--- src/rtl/prog_loader.sv ---
// Boot-time program loader: assembles a length-prefixed little-endian byte stream into
// instruction-memory words and holds the core in reset until the image is complete.
// Optional trailing checksum byte is enabled by defining PROG_LOADER_CHECKSUM_EN.
module prog_loader #(
  parameter int unsigned ADDR_W    = 10,
  parameter int unsigned MAX_WORDS = 1024
) (
  input  logic              clk,
  input  logic              reset,
  input  logic [7:0]        rx_data,
  input  logic              rx_valid,
  output logic              rx_ready,
  input  logic              restart,
  output logic              imem_we,
  output logic [ADDR_W-1:0] imem_addr,
  output logic [31:0]       imem_wdata,
  output logic              core_reset_n,
  output logic              load_done,
  output logic              load_err
);

  localparam int unsigned LEN_W = 16;

`ifdef PROG_LOADER_CHECKSUM_EN
  typedef enum logic [2:0] {
    S_LEN_LO = 3'd0, S_LEN_HI = 3'd1, S_DATA = 3'd2, S_FLUSH = 3'd3,
    S_DONE = 3'd4, S_ERR = 3'd5, S_CSUM = 3'd6
  } state_e;
`else
  typedef enum logic [2:0] {
    S_LEN_LO = 3'd0, S_LEN_HI = 3'd1, S_DATA = 3'd2, S_FLUSH = 3'd3,
    S_DONE = 3'd4, S_ERR = 3'd5
  } state_e;
`endif

  state_e              state_q, state_d;
  logic                rx_ready_q, rx_ready_d;
  logic                imem_we_q, imem_we_d;
  logic [ADDR_W-1:0]   imem_addr_q, imem_addr_d;
  logic [31:0]         imem_wdata_q, imem_wdata_d;
  logic                core_reset_n_q, core_reset_n_d;
  logic                load_done_q, load_done_d;
  logic                load_err_q, load_err_d;
  logic [7:0]          len_lo_q, len_lo_d;
  logic [LEN_W-1:0]    len_q, len_d;
  logic [LEN_W-1:0]    idx_q, idx_d;
  logic [1:0]          byte_cnt_q, byte_cnt_d;
  logic [23:0]         word_q, word_d;
  logic [LEN_W-1:0]    n_c;
  logic                xfer_c;
`ifdef PROG_LOADER_CHECKSUM_EN
  logic [7:0]          csum_q, csum_d;
`endif

  assign xfer_c = rx_valid && rx_ready_q;
  assign n_c    = {rx_data, len_lo_q};

  // Next-state, datapath and registered-output computation
  always_comb begin
    state_d      = state_q;
    imem_we_d    = 1'b0;
    imem_addr_d  = imem_addr_q;
    imem_wdata_d = imem_wdata_q;
    len_lo_d     = len_lo_q;
    len_d        = len_q;
    idx_d        = idx_q;
    byte_cnt_d   = byte_cnt_q;
    word_d       = word_q;
`ifdef PROG_LOADER_CHECKSUM_EN
    csum_d       = csum_q;
    if (xfer_c) csum_d = csum_q ^ rx_data;
`endif

    unique case (state_q)
      S_LEN_LO: begin
        if (xfer_c) begin
          len_lo_d = rx_data;
          state_d  = S_LEN_HI;
        end
      end
      S_LEN_HI: begin
        if (xfer_c) begin
          len_d = n_c;
          if (n_c == '0 || 32'(n_c) > MAX_WORDS) begin
            state_d = S_ERR;
          end else begin
            idx_d      = '0;
            byte_cnt_d = '0;
            state_d    = S_DATA;
          end
        end
      end
      S_DATA: begin
        if (xfer_c) begin
          if (byte_cnt_q == 2'd3) begin
            imem_wdata_d = {rx_data, word_q};
            imem_addr_d  = ADDR_W'(idx_q);
            imem_we_d    = 1'b1;
            byte_cnt_d   = '0;
            if (idx_q == LEN_W'(len_q - LEN_W'(1))) begin
`ifdef PROG_LOADER_CHECKSUM_EN
              state_d = S_CSUM;
`else
              state_d = S_FLUSH;
`endif
            end else begin
              idx_d = LEN_W'(idx_q + LEN_W'(1));
            end
          end else begin
            unique case (byte_cnt_q)
              2'd0:    word_d[7:0]   = rx_data;
              2'd1:    word_d[15:8]  = rx_data;
              default: word_d[23:16] = rx_data;
            endcase
            byte_cnt_d = 2'(byte_cnt_q + 2'd1);
          end
        end
      end
      S_FLUSH: state_d = S_DONE;
`ifdef PROG_LOADER_CHECKSUM_EN
      S_CSUM: begin
        if (xfer_c) state_d = (rx_data == csum_q) ? S_DONE : S_ERR;
      end
`endif
      S_DONE, S_ERR: begin
        if (restart) begin
          state_d    = S_LEN_LO;
          len_lo_d   = '0;
          len_d      = '0;
          idx_d      = '0;
          byte_cnt_d = '0;
          word_d     = '0;
`ifdef PROG_LOADER_CHECKSUM_EN
          csum_d     = '0;
`endif
        end
      end
      default: state_d = S_LEN_LO;
    endcase

    // Status outputs follow the upcoming state so they are valid in that state's first cycle
    rx_ready_d     = (state_d == S_LEN_LO) || (state_d == S_LEN_HI) || (state_d == S_DATA)
`ifdef PROG_LOADER_CHECKSUM_EN
                     || (state_d == S_CSUM)
`endif
                     ;
    core_reset_n_d = (state_d == S_DONE);
    load_done_d    = (state_d == S_DONE);
    load_err_d     = (state_d == S_ERR);
  end

  always_ff @(posedge clk or negedge reset) begin
    if (!reset) begin
      state_q        <= S_LEN_LO;
      rx_ready_q     <= 1'b0;
      imem_we_q      <= 1'b0;
      imem_addr_q    <= '0;
      imem_wdata_q   <= '0;
      core_reset_n_q <= 1'b0;
      load_done_q    <= 1'b0;
      load_err_q     <= 1'b0;
      len_lo_q       <= '0;
      len_q          <= '0;
      idx_q          <= '0;
      byte_cnt_q     <= '0;
      word_q         <= '0;
`ifdef PROG_LOADER_CHECKSUM_EN
      csum_q         <= '0;
`endif
    end else begin
      state_q        <= state_d;
      rx_ready_q     <= rx_ready_d;
      imem_we_q      <= imem_we_d;
      imem_addr_q    <= imem_addr_d;
      imem_wdata_q   <= imem_wdata_d;
      core_reset_n_q <= core_reset_n_d;
      load_done_q    <= load_done_d;
      load_err_q     <= load_err_d;
      len_lo_q       <= len_lo_d;
      len_q          <= len_d;
      idx_q          <= idx_d;
      byte_cnt_q     <= byte_cnt_d;
      word_q         <= word_d;
`ifdef PROG_LOADER_CHECKSUM_EN
      csum_q         <= csum_d;
`endif
    end
  end

  assign rx_ready     = rx_ready_q;
  assign imem_we      = imem_we_q;
  assign imem_addr    = imem_addr_q;
  assign imem_wdata   = imem_wdata_q;
  assign core_reset_n = core_reset_n_q;
  assign load_done    = load_done_q;
  assign load_err     = load_err_q;

endmodule

--- config.mk ---
export PLATFORM = ihp-sg13g2
export DESIGN_NAME = prog_loader
export DESIGN_NICKNAME = d
export VERILOG_FILES = /design/src/rtl/prog_loader.sv
export SDC_FILE = /design/constraint.sdc
export NUM_CORES = 1
export LEC_CHECK = 0
export ABC_AREA = 0
export BUFFER_PORTS_ARGS = -buffer_cell sg13g2_buf_4
export CAP_MARGIN = 20
export CELL_PAD_IN_SITES_DETAIL_PLACEMENT = 1
export CELL_PAD_IN_SITES_GLOBAL_PLACEMENT = 2
export CORE_AREA = 25 25 144 235
export DETAILED_ROUTE_END_ITERATION = 8
export DIE_AREA = 0 0 169 260
export PLACE_DENSITY_LB_ADDON = 0.1
export SYNTH_ARGS = -nofsm -noshare
export SYNTH_HDL_FRONTEND = slang
export SYNTH_SLANG_ARGS = --single-unit
--- constraint.sdc ---
create_clock -name clk -period 2.3 [get_ports clk]
set_input_delay 0.23 -clock clk [delete_from_list [all_inputs] [get_ports clk]]
set_output_delay 0.23 -clock clk [all_outputs]
set_load 0.005 [all_outputs]
=== Word level (Yosys, flattened, before mapping) ===
Index checks and enable logic that the tools add are counted.

* Flip-flop bits (word level): 115
* Bits of input ports: 12
* Output and inout bits: 47
* Logic and storage cells: 99

* Add/sub/neg operators: 3
* Order comparisons: 1
* Equality and inequality tests: 23
* Mux-type cells: 36
* Reduce and logical (&&, ||, !) cells: 22

{| class="wikitable"
|+ Operators by type and width
! cell !! number
|-
| two-way mux 16 bit || 7
|-
| two-way mux 24 bit || 3
|-
| one-hot mux 16 bit (3 select lines) || 1
|-
| one-hot mux 24 bit (2 select lines) || 1
|-
| two-way mux 8 bit || 5
|-
| one-hot mux 16 bit (2 select lines) || 1
|-
| != test 2 bit (second input constant) || 11
|-
| two-way mux 3 bit || 7
|-
| AND reduction 5 bit || 4
|-
| adder 16 x 1 -> 16 bit (second input constant) || 1
|-
| equality test 16 bit || 1
|-
| greater-than comparator 16 x 11 -> 1 bit (second input constant) || 1
|-
| zero test 16 bit || 1
|-
| one-hot mux 8 bit (2 select lines) || 1
|-
| subtractor 16 x 1 -> 16 bit (second input constant) || 1
|-
| one-hot mux 3 bit (5 select lines) || 1
|-
| equality test 3 bit (second input constant) || 4
|-
| two-way mux 2 bit || 5
|-
| equality test 3 x 2 -> 1 bit (second input constant) || 3
|-
| AND reduction 3 bit || 3
|-
| AND reduction 7 bit || 1
|-
| equality test 3 x 1 -> 1 bit (second input constant) || 2
|-
| zero test 3 bit || 2
|-
| one-hot mux 2 bit (3 select lines) || 1
|-
| other kinds (10) || 17
|}

=== Longest topological paths before layout ===
Gate-level depths: netlist (run 1).

* Depth after elaboration: 9
* Gate-level depth with buffers: 12

=== Worst setup path before layout (run 1) ===
Ideal clock, no wire load.

* Path type: register -> register
* From: register len_q[1]
* To: register idx_q[11]
* Setup time: 0.118 ns
* Arrival: 1.645 ns
* Required time: 2.182 ns
* Slack: 0.537 ns
* Stages on the path, launching flop included: 13
* Period minus slack after synthesis: 1.763 ns
* Cells stage by stage: dfrbpq_1 buf_4 or4_1 buf_4 or4_1 buf_4 nor4_1 nand3b_1 nor4_2 a221oi_1 buf_2 nand3_1 mux2_1

* Word-level cells in the longest chain between the ends: 4

{| class="wikitable"
|+ RTL lines
! what !! RTL line !! text
|-
| start: declaration || 45 || <nowiki>logic [LEN_W-1:0] len_q, len_d;</nowiki>
|-
| start signal: assignment || 180 || <nowiki>len_q <= len_d;</nowiki>
|-
| subtractor 16 x 1 -> 16 bit || 100 || <nowiki>if (idx_q == LEN_W'(len_q - LEN_W'(1))) begin</nowiki>
|-
| equality test 16 bit || 100 ||
|-
| != test 2 bit (no source line) || -- ||
|-
| AND reduction 7 bit (no source line) || -- ||
|-
| end signal: assignment || 181 || <nowiki>idx_q <= idx_d;</nowiki>
|-
| end: declaration || 46 || <nowiki>logic [LEN_W-1:0] idx_q, idx_d;</nowiki>
|}

No other way between the ends.
A chain may end at the register's enable or synchronous reset.

=== Worst setup path in the final report (run 1) ===
* From: register idx_q[0]
* To: register idx_q[15]

* Word-level cells in the longest chain between the ends: 5
* Elaborated cells on any way between the ends: 8
* Classes of those cells: add/sub (1); eq/ne (2); mux (4); reduce/logical (1)

{| class="wikitable"
|+ RTL lines
! what !! RTL line !! text
|-
| adder 16 x 1 -> 16 bit || 107 || <nowiki>idx_d = LEN_W'(idx_q + LEN_W'(1));</nowiki>
|-
| two-way mux 16 bit || 100 ||
|-
| two-way mux 16 bit || 95 || <nowiki>if (byte_cnt_q == 2'd3) begin</nowiki>
|-
| two-way mux 16 bit || 94 || <nowiki>if (xfer_c) begin</nowiki>
|-
| one-hot mux 16 bit (3 select lines) || 74 || <nowiki>unique case (state_q)</nowiki>
|}

Several ways; a longest one is shown, not always the timed one. The select of a mux whose other input is x is not followed.

==> results of run 1 <==
==> worst max-delay path, stage by stage, from the launching register on <==
cell and delay (ns):
dfrbpq_1 0.23, buf_1 0.15, and4_1 0.20, and2_1 0.15, and4_1 0.23, nand4_1 0.13, nor2_1 0.13, nand3_1 0.14
nor4_1 0.23, mux2_1 0.21
==> power by group <==
group	total (mW)	switching [mW]	internal, mW
Clock	2.89	0.813	2.07
Combinational	1.02	0.524	0.493
Sequential	3.49	0.214	3.27
==> state kept, by name, summed over array words and instances, names as in the netlist <==
name / cells
byte_cnt_q: 2
imem_we: 1
state_q: 3
rx_ready: 1
load_done: 1
len_q: 16
len_lo_q: 8
load_err: 1
imem_wdata: 32
imem_addr: 10
word_q: 24
idx_q: 16
==> per-stage QoR <==
stage / power, mW / utilization [%] / setup slack, ns / area, µm²
global placement: 4.51 / 43.6 / 0.228 / 10800
floorplan: 4.21 / - / 0.537 / 9900
finish: 7.39 / 50.0 / 0.368 / 12300
detailed placement: 4.53 / 43.6 / 0.156 / 10800
global route: 7.68 / 50.0 / 0.214 / 12300
CTS: 7.44 / 50.0 / 0.136 / 12300
==> routing by layer <==
metal | wire (µm) | part of all wire, % | vias up
Metal5 | 0 | 0 | -
Metal4 | 681 | 3.2 | 0
Metal3 | 8110 | 38 | 81
Metal2 | 12500 | 59 | 1984
Metal1 | - | - | 2067
==> kinds of logic after synthesis <==
group	Yosys count	share of synthesized area, %
simple gates	165	15.1
flops	115	56.9
mux	85	15.6
buf+inv	62	4.51
compound gates	59	6.15
xor+xnor	12	1.76
==> path summary, 6_finish.rpt <==
check	startpoint	endpoint	slack [ns]	cells past startpoint
max	idx_q[0]$_DFFE_PN0P_	idx_q[15]$_DFFE_PN0P_	0.37	9
min	rx_data[0]	len_lo_q[0]$_DFFE_PN0P_	0.07	3
max reg2reg	idx_q[0]$_DFFE_PN0P_	idx_q[15]$_DFFE_PN0P_	0.37	9
min reg2reg	imem_addr[0]$_DFFE_PN0P_	imem_addr[0]$_DFFE_PN0P_	0.28	2
max in group asynchronous	reset	imem_wdata[26]$_DFFE_PN0P_	1.54	4
min in group asynchronous	reset	imem_wdata[21]$_DFFE_PN0P_	0.08	1
==> cell usage after synthesis <==
cell      instances
nand3_1          20
xor2_1            9
o21ai_1          30
or3_1             1
nand4_1           2
a22oi_1          14
a21oi_1           4
a221oi_1          5
inv_1            24
a21o_1            6
nor4_2            1
buf_2             2
nor2b_1          13
mux2_1           85
nand2b_1          9
or2_1             8
nand3b_1          3
and4_1            4
or4_1             4
and2_1           20
nand2_1          28
and3_1            4
buf_4             5
nor4_1            9
dfrbpq_1        115
buf_1            31
nor2_1           29
nor3_1           10
xnor2_1           3
==> area by class of cell <==
| type | count | area (µm²) | area share [%] |
|---|---|---|---|
| clock buffers | 49 | 1500 | 12.2 |
| clock inverters | 13 | 70.8 | 0.574 |
| inverters | 24 | 131 | 1.06 |
| multi-input cells | 321 | 3820 | 31.0 |
| flip-flops and latches | 115 | 5630 | 45.7 |
| repair buffers | 102 | 1170 | 9.49 |
==> cell usage in the layout (no fill, tap or decap) <==
| cell type | Yosys | routed |
|---|---|---|
| a21oi_1 | 4 | 4 |
| a22oi_1 | 14 | 14 |
| inv_1 | 24 | 37 |
| nand3b_1 | 3 | 3 |
| buf_2 | 2 | 5 |
| buf_1 | 31 | 39 |
| nand2b_1 | 9 | 9 |
| xor2_1 | 9 | 9 |
| xnor2_1 | 3 | 3 |
| nor4_1 | 9 | 9 |
| and2_1 | 20 | 20 |
| buf_8 | 0 | 33 |
| nor3_1 | 10 | 10 |
| a21o_1 | 6 | 6 |
| nand4_1 | 2 | 2 |
| or3_1 | 1 | 1 |
| buf_16 | 0 | 16 |
| nor2b_1 | 13 | 13 |
| mux2_1 | 85 | 85 |
| nor4_2 | 1 | 1 |
| or4_1 | 4 | 4 |
| buf_4 | 5 | 58 |
| o21ai_1 | 30 | 30 |
| nor2_1 | 29 | 29 |
| a221oi_1 | 5 | 5 |
| and4_1 | 4 | 4 |
| nand2_1 | 28 | 28 |
| and3_1 | 4 | 4 |
| or2_1 | 8 | 8 |
| nand3_1 | 20 | 20 |
| dfrbpq_1 | 115 | 115 |
==> impl_results.md, run 1 <==
- Pwr dens: 599 nW/µm²
- H-tree Lvls: 5
- Max-fanout violation count: 1
- Antenna diodes: 0
- RSZ-0062 raised after global routing: no
- Die H: 260 µm
- Largest net degree at the start of global routing: 17
- Post_cts resized: 0
- Max Fclk: around 520 MHz
- TNS Setup: 0 ns
- RD Place Congestion: between 0.5 and 0.6
- Grt Metal3 use: 8.77%
- Final Hold Violating Endpoints: 0
- Min Clock Period, post-route: 1.93 ns
- CTS Buf Count: 49
- Metal4 usage: 0.161%
- Reg clk slew, reported paths: 0.02 ns
- Initial antenna violation count: 0
- Wire length per cell: about 34 µm
- I/O pins: 59
- Clk sinks: 115
- Outcome: complete, but fails checks
- Global route overflow: 0
- Ys Warns: 1
- Vias in the first global route: 4340
- Startpoint Class: flip-flop
- Via-per-instance ratio: ~6.6
- Post-Syn Area per Cell: 19.9 µm²
- Clock Path Buffers: 3
- Number of buffers added on ports: between 50 and 60
- Yosys top cell area share: 56.9%
- Pre-antenna DRT Iters: 4
- Slew Viols, Final: 0
- Failing checks: fanout limit
- Post-Layout Cell Count: ~620
- Cells after Synth: 498
- Leakage power: 812 nW
- Synth cell types: 29
- Rows: 55
- Fillers: 1559
- Die width: 169 µm
- Busiest grt layer: Metal2
- Type of the most critical hold path: input port to flip-flop
- Clock Skews: 0.00927 ns
- DPL Wire Length: 16300 µm
- Critical Path RT: 2.54 ns
- IR Drop Worst-Case VDD: approximately 0.024 V
- DRT Wirelength: 21300 µm
- CTS Hold Bufs: 0
- Post-CTS Setup Inserts: 0
- Clock Latency Late Sink: around 0.37 ns
- Mapped Area: 9900 µm²
- Largest fanout on the critical path: 6
- Area leader, netlist: dfrbpq_1
- Final Setup Violations: 0
- Core footprint: 24600 µm²
- Fin Hold WS: approximately 0.067 ns
- GRT Util Overall: 6.63%
- Post-Syn Nets: 510
- Die area: 43900 µm²
- Worst slew margin: between 80% and 90%
- Synthesized flop and latch total: ~120
- P&R area growth vs syn: 24.5%
- DR DRC count: 0
- Critical Path End Type: flip-flop
- Global-route wire length before repair: approximately 32000 µm
- Nets: 625
- Worst EP arrival: 2.17 ns
- Max Cap Violations: 0
- # Taps: 0
- CTS tree: built
- # placed instances: 561
- Post-synthesis sequential area ratio: 56.9%
- CP Class: flip-flop to flip-flop
- GR Metal2 Demand/Resource: about a fifth
- Root Driver: buf_8
- Vias: just over 4k
- Top cells by area, synth: dfrbpq_1, mux2_1, o21ai_1
- Final period utilization: 84.0%
- Antenna Nets Post-Route: 0
- First DRT Iteration DRCs: 176
- Starting Density: 40.2%
- Actual slew at the worst max-slew pin: about 0.33 ns
- Share of cells above drive strength 1: 18.1%
Note: power is estimated with default switching activity, not from simulation.
==> run 2: changes to the inputs <==
- clock period: 2.3 -> 1.8 ns (I/O delays scaled with it)
==> run 2 against run 1 <==
- via count up 0.48%
- the run ends with fanout limit, setup timing unresolved
- utilization increased by 1.7 points
- sequential share of layout area fell by 1.5 points
- clock skew is 0.0065 ns higher
- largest power group unchanged
- routed wire length up 3.0%
- non-clock buffer count up 36
- clock power increased by 28%
- highest routed layer unchanged
- critical path type unchanged
- flip-flop and latch count did not move
- clock-buffer cell count stayed put
==> impl_results.md, run 2 (synthesized netlist as in run 1, its figures left out) <==
- Outcome: complete, but fails checks
- Failing checks: fanout limit, setup timing
- GRT Util Overall: around 6.9%
- Root Driver: buf_8
- Final period utilization: 104%
- Final Hold Violating Endpoints: 0
- IR Drop Worst-Case VDD: 0.0132 V
- Reg clk slew, reported paths: 0.02 ns
- Clock Path Buffers: 3
- Sequential fraction of design power: 46.1%
- Final Power: 9.63 mW
- Share of cells above drive strength 1: 20.5%
- DR DRC count: 0
- Pwr dens: 755 nW/µm²
- # placed instances: 591
- Crit-path max cell delay: between 0.2 and 0.3 ns
- Antenna diodes: 0
- Antenna Nets Post-Route: 0
- Core footprint: between 20000 and 25000 µm²
- Clk sinks: 115
- Clock power share: 38.3%
- RSZ-0062 raised after global routing: yes
- CTS Buf Count: 49
- Comb power frac: between 10% and 20%
- Largest fanout on the critical path: 5
- H-tree Lvls: 5
- First DRT Iteration DRCs: 206
- Rows: 55
- Clock Latency Late Sink: 0.37 ns
- Number of buffers added on ports: 58
- Pre-CTS WS: -0.118 ns
- Family with the most delay on the worst path: simple AND/OR/NAND/NOR gates
- Switching Power: 2.06 mW
- Final Setup Violations: 11
- DPL Wire Length: between 15000 and 20000 µm
- P&R area growth vs syn: 28.7%
- DRT Wirelength: 21900 µm
- Startpoint Class: flip-flop
- Pre-antenna DRT Iters: 4
- Max reg flops: 32
- Wire length per cell: about 33 µm
- Max Cap Violations: 0
- Worst-path cell chain: or4_1 > or4_1 > and2_1 > a221oi_1 > nor2_2 > a221oi_1 > buf_2 > nand4_1 > mux2_1
- Die H: between 200 and 300 µm
- Initial antenna violation count: 0
- Worst slew margin: 86.4%
- Crit-path slowest cell: or4_1
- Most frequent cells in the layout: dfrbpq_1, mux2_1, buf_1
- RD Place Congestion: 0.489
- CTS tree: built
- Worst EP arrival: 2.14 ns
- Vias: 4152
- Largest net degree at the start of global routing: 17
- Global-route wire length before repair: 33200 µm
- Vias in the first global route: ~4.5k
- Critical Path RT: 2.06 ns
- P_int: 7.56 mW
- Leakage power: 792 nW
- Switching part of the total: 21.4%
- Max Fclk: 532 MHz
- Max-fanout violation count: 1
- Final WS setup: -0.0808 ns
- Commonest non-fill, non-tap cell in the layout: dfrbpq_1
- CP Class: flip-flop to flip-flop
- I/O pins: 59
- Nets: 661
- Clock Skews: 0.0158 ns
- Starting Density: 40.2%
- Slew Viols, Final: 0
- Post-Layout Cell Count: 660
- # Taps: 0
- Via-per-instance ratio: between 6 and 7
- Min Clock Period, post-route: 1.88 ns
- Post-layout util: ~52%
- Type of the most critical hold path: input port to flip-flop
- Global route overflow: 0
- Actual slew at the worst max-slew pin: around 0.34 ns
- CP bufs+invs: 1
- Die width: roughly 170 µm
- Critical Path End Type: flip-flop
- Die area: 43900 µm²
==> run 2: cell types whose count changed in the layout (fill, tap and decap cells not counted), moves of 3 or more <==
cell	change
buf_1	+25
buf_2	+5
buf_8	+3
nor4_1	-5
buf_4	+3
nor4_2	+5
==> run 2: metrics by stage <==
step / cell area [µm²] / hold WS, ns / setup TNS, ns
after floorplan: 9900 / 0.270 / 0
after global placement: 11000 / 0.277 / -0.227
after detailed placement: 11000 / 0.280 / -0.936
after CTS: 12700 / 0.0102 / -0.113
after global routing: 12700 / 0.0224 / -2.31
final: 12700 / 0.0279 / -0.411
==> run 2: layout make-up <==
type                            instances  area (µm²)
Sequential cell                       115        5640
Fill cell                            1539       11900
Timing Repair Buffer                  138        1510
Clock inverter                         13        70.8
Multi-Input combinational cell        321        3900
Inverter                               24         131
Clock buffer                           49        1500
==> run 2: worst paths after layout <==
kind | depth (start not counted) | startpoint | slack, ns | endpoint
max | 9 | len_q[8]$_DFFE_PN0P_ | -0.08 | idx_q[12]$_DFFE_PN0P_
min | 3 | rx_data[1] | 0.03 | len_lo_q[1]$_DFFE_PN0P_
max reg2reg | 9 | len_q[8]$_DFFE_PN0P_ | -0.08 | idx_q[12]$_DFFE_PN0P_
min reg2reg | 2 | imem_addr[4]$_DFFE_PN0P_ | 0.28 | imem_addr[4]$_DFFE_PN0P_
max in group asynchronous | 3 | reset | 1.19 | len_q[7]$_DFFE_PN0P_
min in group asynchronous | 2 | reset | 0.18 | word_q[10]$_DFFE_PN0P_
==> run 2: power groups by stage <==
stage | combinational, mW | sequential [mW] | clock [mW]
2_1_floorplan | 1.02 | 4.35 | 0
3_3_place_gp | 1.39 | 4.45 | 0
3_5_place_dp | 1.44 | 4.46 | 0
4_1_cts | 1.47 | 4.44 | 3.73
5_1_grt | 1.66 | 4.48 | 3.88
6_report | 1.50 | 4.43 | 3.69
==> run 2: what timing repair did <==
action | 4_1_cts | 5_1_grt
hold buffers | 0 | 0
endpoints found under the setup margin | 15 | 19
pin swaps | 4 | 8
setup buffers | 3 | 4
resized for setup | 2 | 12
==> run 2: worst min-delay path, stage by stage <==
cell,delay (ns)
buf_4,0.07
a22oi_1,0.07
inv_1,0.03
==> run 2: routing by layer <==
layer | routed length (µm) | share of wire (%) | GRT usage [%]
Metal2 | 13200 | 60 | 19.2
Metal3 | 8180 | 37 | 9.08
Metal4 | 549 | 2.5 | 0.332
Metal5 | 0 | 0 | 0
==> run 3: changes to the inputs <==
- MAX_ROUTING_LAYER: unset -> Metal4
==> run 3 against run 2 <==
- the run still ends with fanout limit, setup timing unresolved
- first-iteration DRC count shrank 2.9%
- setup slack better by 0.017 ns
- clock power about the same
==> impl_results.md, run 3 (synthesized netlist as in run 1, its figures left out) <==
- Clk sinks: about 120
- CTS tree: built
- DP Area: 11000 µm²
- Outcome: complete, but fails checks
- Pwr dens: 756 nW/µm²
- Largest net degree at the start of global routing: 17
- P&R area growth vs syn: 28.6%
- Clock Skews: 0.0111 ns
- Vias in the first global route: around 4.5k
- Die area: about 44000 µm²
- I/O pins: 59
- DR DRC count: 0
- Failing checks: fanout limit, setup timing
- Max Cap Violations: 0
- Startpoint Class: flip-flop
- Critical Path RT: 2.05 ns
- Fillers: 1537
- Die H: about 260 µm
- Global-route wire length before repair: 33400 µm
- DPL Wire Length: ~17000 µm
- Min-delay src: rx_data[1]
- Crit Reg-Reg Endpoint: idx_q[12]$_DFFE_PN0P_
- Crit-path slowest cell: or4_1
- Leakage power: 792 nW
- First DRT Iteration DRCs: 200
- Max Fclk: around 540 MHz
- Clock Latency Late Sink: roughly 0.37 ns
- CTS Hold Bufs: 0
- Register-to-register setup slack: -0.06 ns
- Family with the most delay on the worst path: simple AND/OR/NAND/NOR gates
- Antenna Nets Post-Route: 0
- Pre-antenna DRT Iters: 4
- Wire length per cell: 33.2 µm
- Share of cells above drive strength 1: 20.2%
- # placed instances: 591
- Worst EP arrival: 2.11 ns
- Clock Path Buffers: 3
- Final period utilization: 104%
- Min Clock Period, post-route: between 1.5 and 2 ns
- GRT Util Overall: 9.51%
- # Taps: 0
- CP Class: flip-flop to flip-flop
- Nets: roughly 660
- Final instance area: 12700 µm²
- CP bufs+invs: 2
- IR Drop Worst-Case VDD: 0.0132 V
- DRT Wirelength: around 22000 µm
- Hold Path Depth: 3
- Critical Path End Type: flip-flop
- Final Hold Violating Endpoints: 0
- Final Setup Violations: 12
- Commonest non-fill, non-tap cell in the layout: dfrbpq_1
- Initial antenna violation count: 0
- Post-Layout Cell Count: 660
- H-tree Lvls: 5
- Final WS setup: -0.0637 ns
- Via-per-instance ratio: roughly 6.3
- Most frequent cells in the layout: dfrbpq_1, mux2_1, buf_1
- Largest fanout on the critical path: 5
- Max-fanout violation count: 1
- Starting Density: about two fifths
- Actual slew at the worst max-slew pin: 0.340 ns
- Reg clk slew, reported paths: 0.02 ns
- Antenna diodes: 0
- RD Place Congestion: 0.602
- Slew Viols, Final: 0
- TNS Setup: -0.366 ns
- Crit-path max cell delay: slightly below 0.3 ns
- Final Power: approximately 9.6 mW
- CTS Buf Count: just under 50
- Hold EP: len_lo_q[1]$_DFFE_PN0P_
- Worst slew margin: about 86%
- Root Driver: buf_8
- Die width: about 170 µm
- R2R cell count: 10
- Number of buffers added on ports: slightly below 60
- RSZ-0062 raised after global routing: yes
- Core footprint: 24600 µm²
- Type of the most critical hold path: input port to flip-flop
- Vias: ~4.2k
- R2r startpoint: len_q[8]$_DFFE_PN0P_
- Worst-path cell chain: or4_1 > or4_1 > buf_2 > xor2_1 > a21oi_2 > nor2_2 > a221oi_1 > buf_2 > nand4_1 > mux2_1
- Global route overflow: 0
- Rows: 55
- Max reg flops: 32
==> run 3: cell types whose count changed in the layout (fill, tap and decap cells not counted) <==
cell	before	now
buf_4	61	60
nand2_1	26	28
and2_1	19	20
and2_2	1	0
buf_2	10	11
nand2_2	2	0
nor3_2	0	1
nor3_1	10	9
==> run 3: worst max-delay path by stage <==
stage / endpoint / cells after the start / from / slack [ns]
after floorplan: idx_q[11]$_DFFE_PN0P_ / 12 / len_q[1]$_DFFE_PN0P_ / 0.04
after global placement: idx_q[12]$_DFFE_PN0P_ / 9 / len_q[8]$_DFFE_PN0P_ / -0.06
after detailed placement: idx_q[7]$_DFFE_PN0P_ / 9 / len_q[8]$_DFFE_PN0P_ / -0.12
after CTS: load_err$_DFF_PN0_ / 9 / len_q[3]$_DFFE_PN0P_ / -0.03
after global routing: idx_q[7]$_DFFE_PN0P_ / 9 / len_q[8]$_DFFE_PN0P_ / -0.18
final: idx_q[12]$_DFFE_PN0P_ / 10 / len_q[8]$_DFFE_PN0P_ / -0.06
==> run 3: final cells by class <==
type	count	area [µm²]	share of cell area (%)
inverter	24	131	1.03
clock inverter	13	70.8	0.555
clock buffer	49	1500	11.8
sequential	115	5640	44.2
multi-input combinational	321	3900	30.6
timing repair buffer	138	1510	11.8
==> run 3: worst min-delay path: stages <==
cell,delay (ns)
buf_4,0.07
a22oi_1,0.07
inv_1,0.03
==> run 3: per-layer routing <==
metal,share of wire (%),routed length (µm),GRT usage [%]
Metal2,60,13200,19.1
Metal3,37,8170,9.16
Metal4,2.6,563,0.332
Metal5,0,0,-
==> run 3: what timing repair did <==
action | 4_1_cts | 5_1_grt
setup buffers | 3 | 4
endpoints found under the setup margin | 15 | 19
pin swaps | 4 | 7
gates resized for setup | 2 | 9
==> run 3: power breakdown <==
| group | total (mW) | internal (mW) | switching (mW) |
|---|---|---|---|
| clock network | 3.69 | 2.65 | 1.04 |
| logic | 1.51 | 0.732 | 0.777 |
| registers | 4.44 | 4.18 | 0.252 |
==> run 3: stage by stage <==
stage | util (%) | setup slack (ns) | hold WS (ns)
floorplan | - | 0.0370 | 0.270
detailed placement | 44.8 | -0.118 | 0.280
global route | 51.7 | -0.180 | 0.0200
CTS | 51.4 | -0.0263 | 0.0102
global placement | 44.8 | -0.0626 | 0.277
finish | 51.7 | -0.0637 | 0.0293
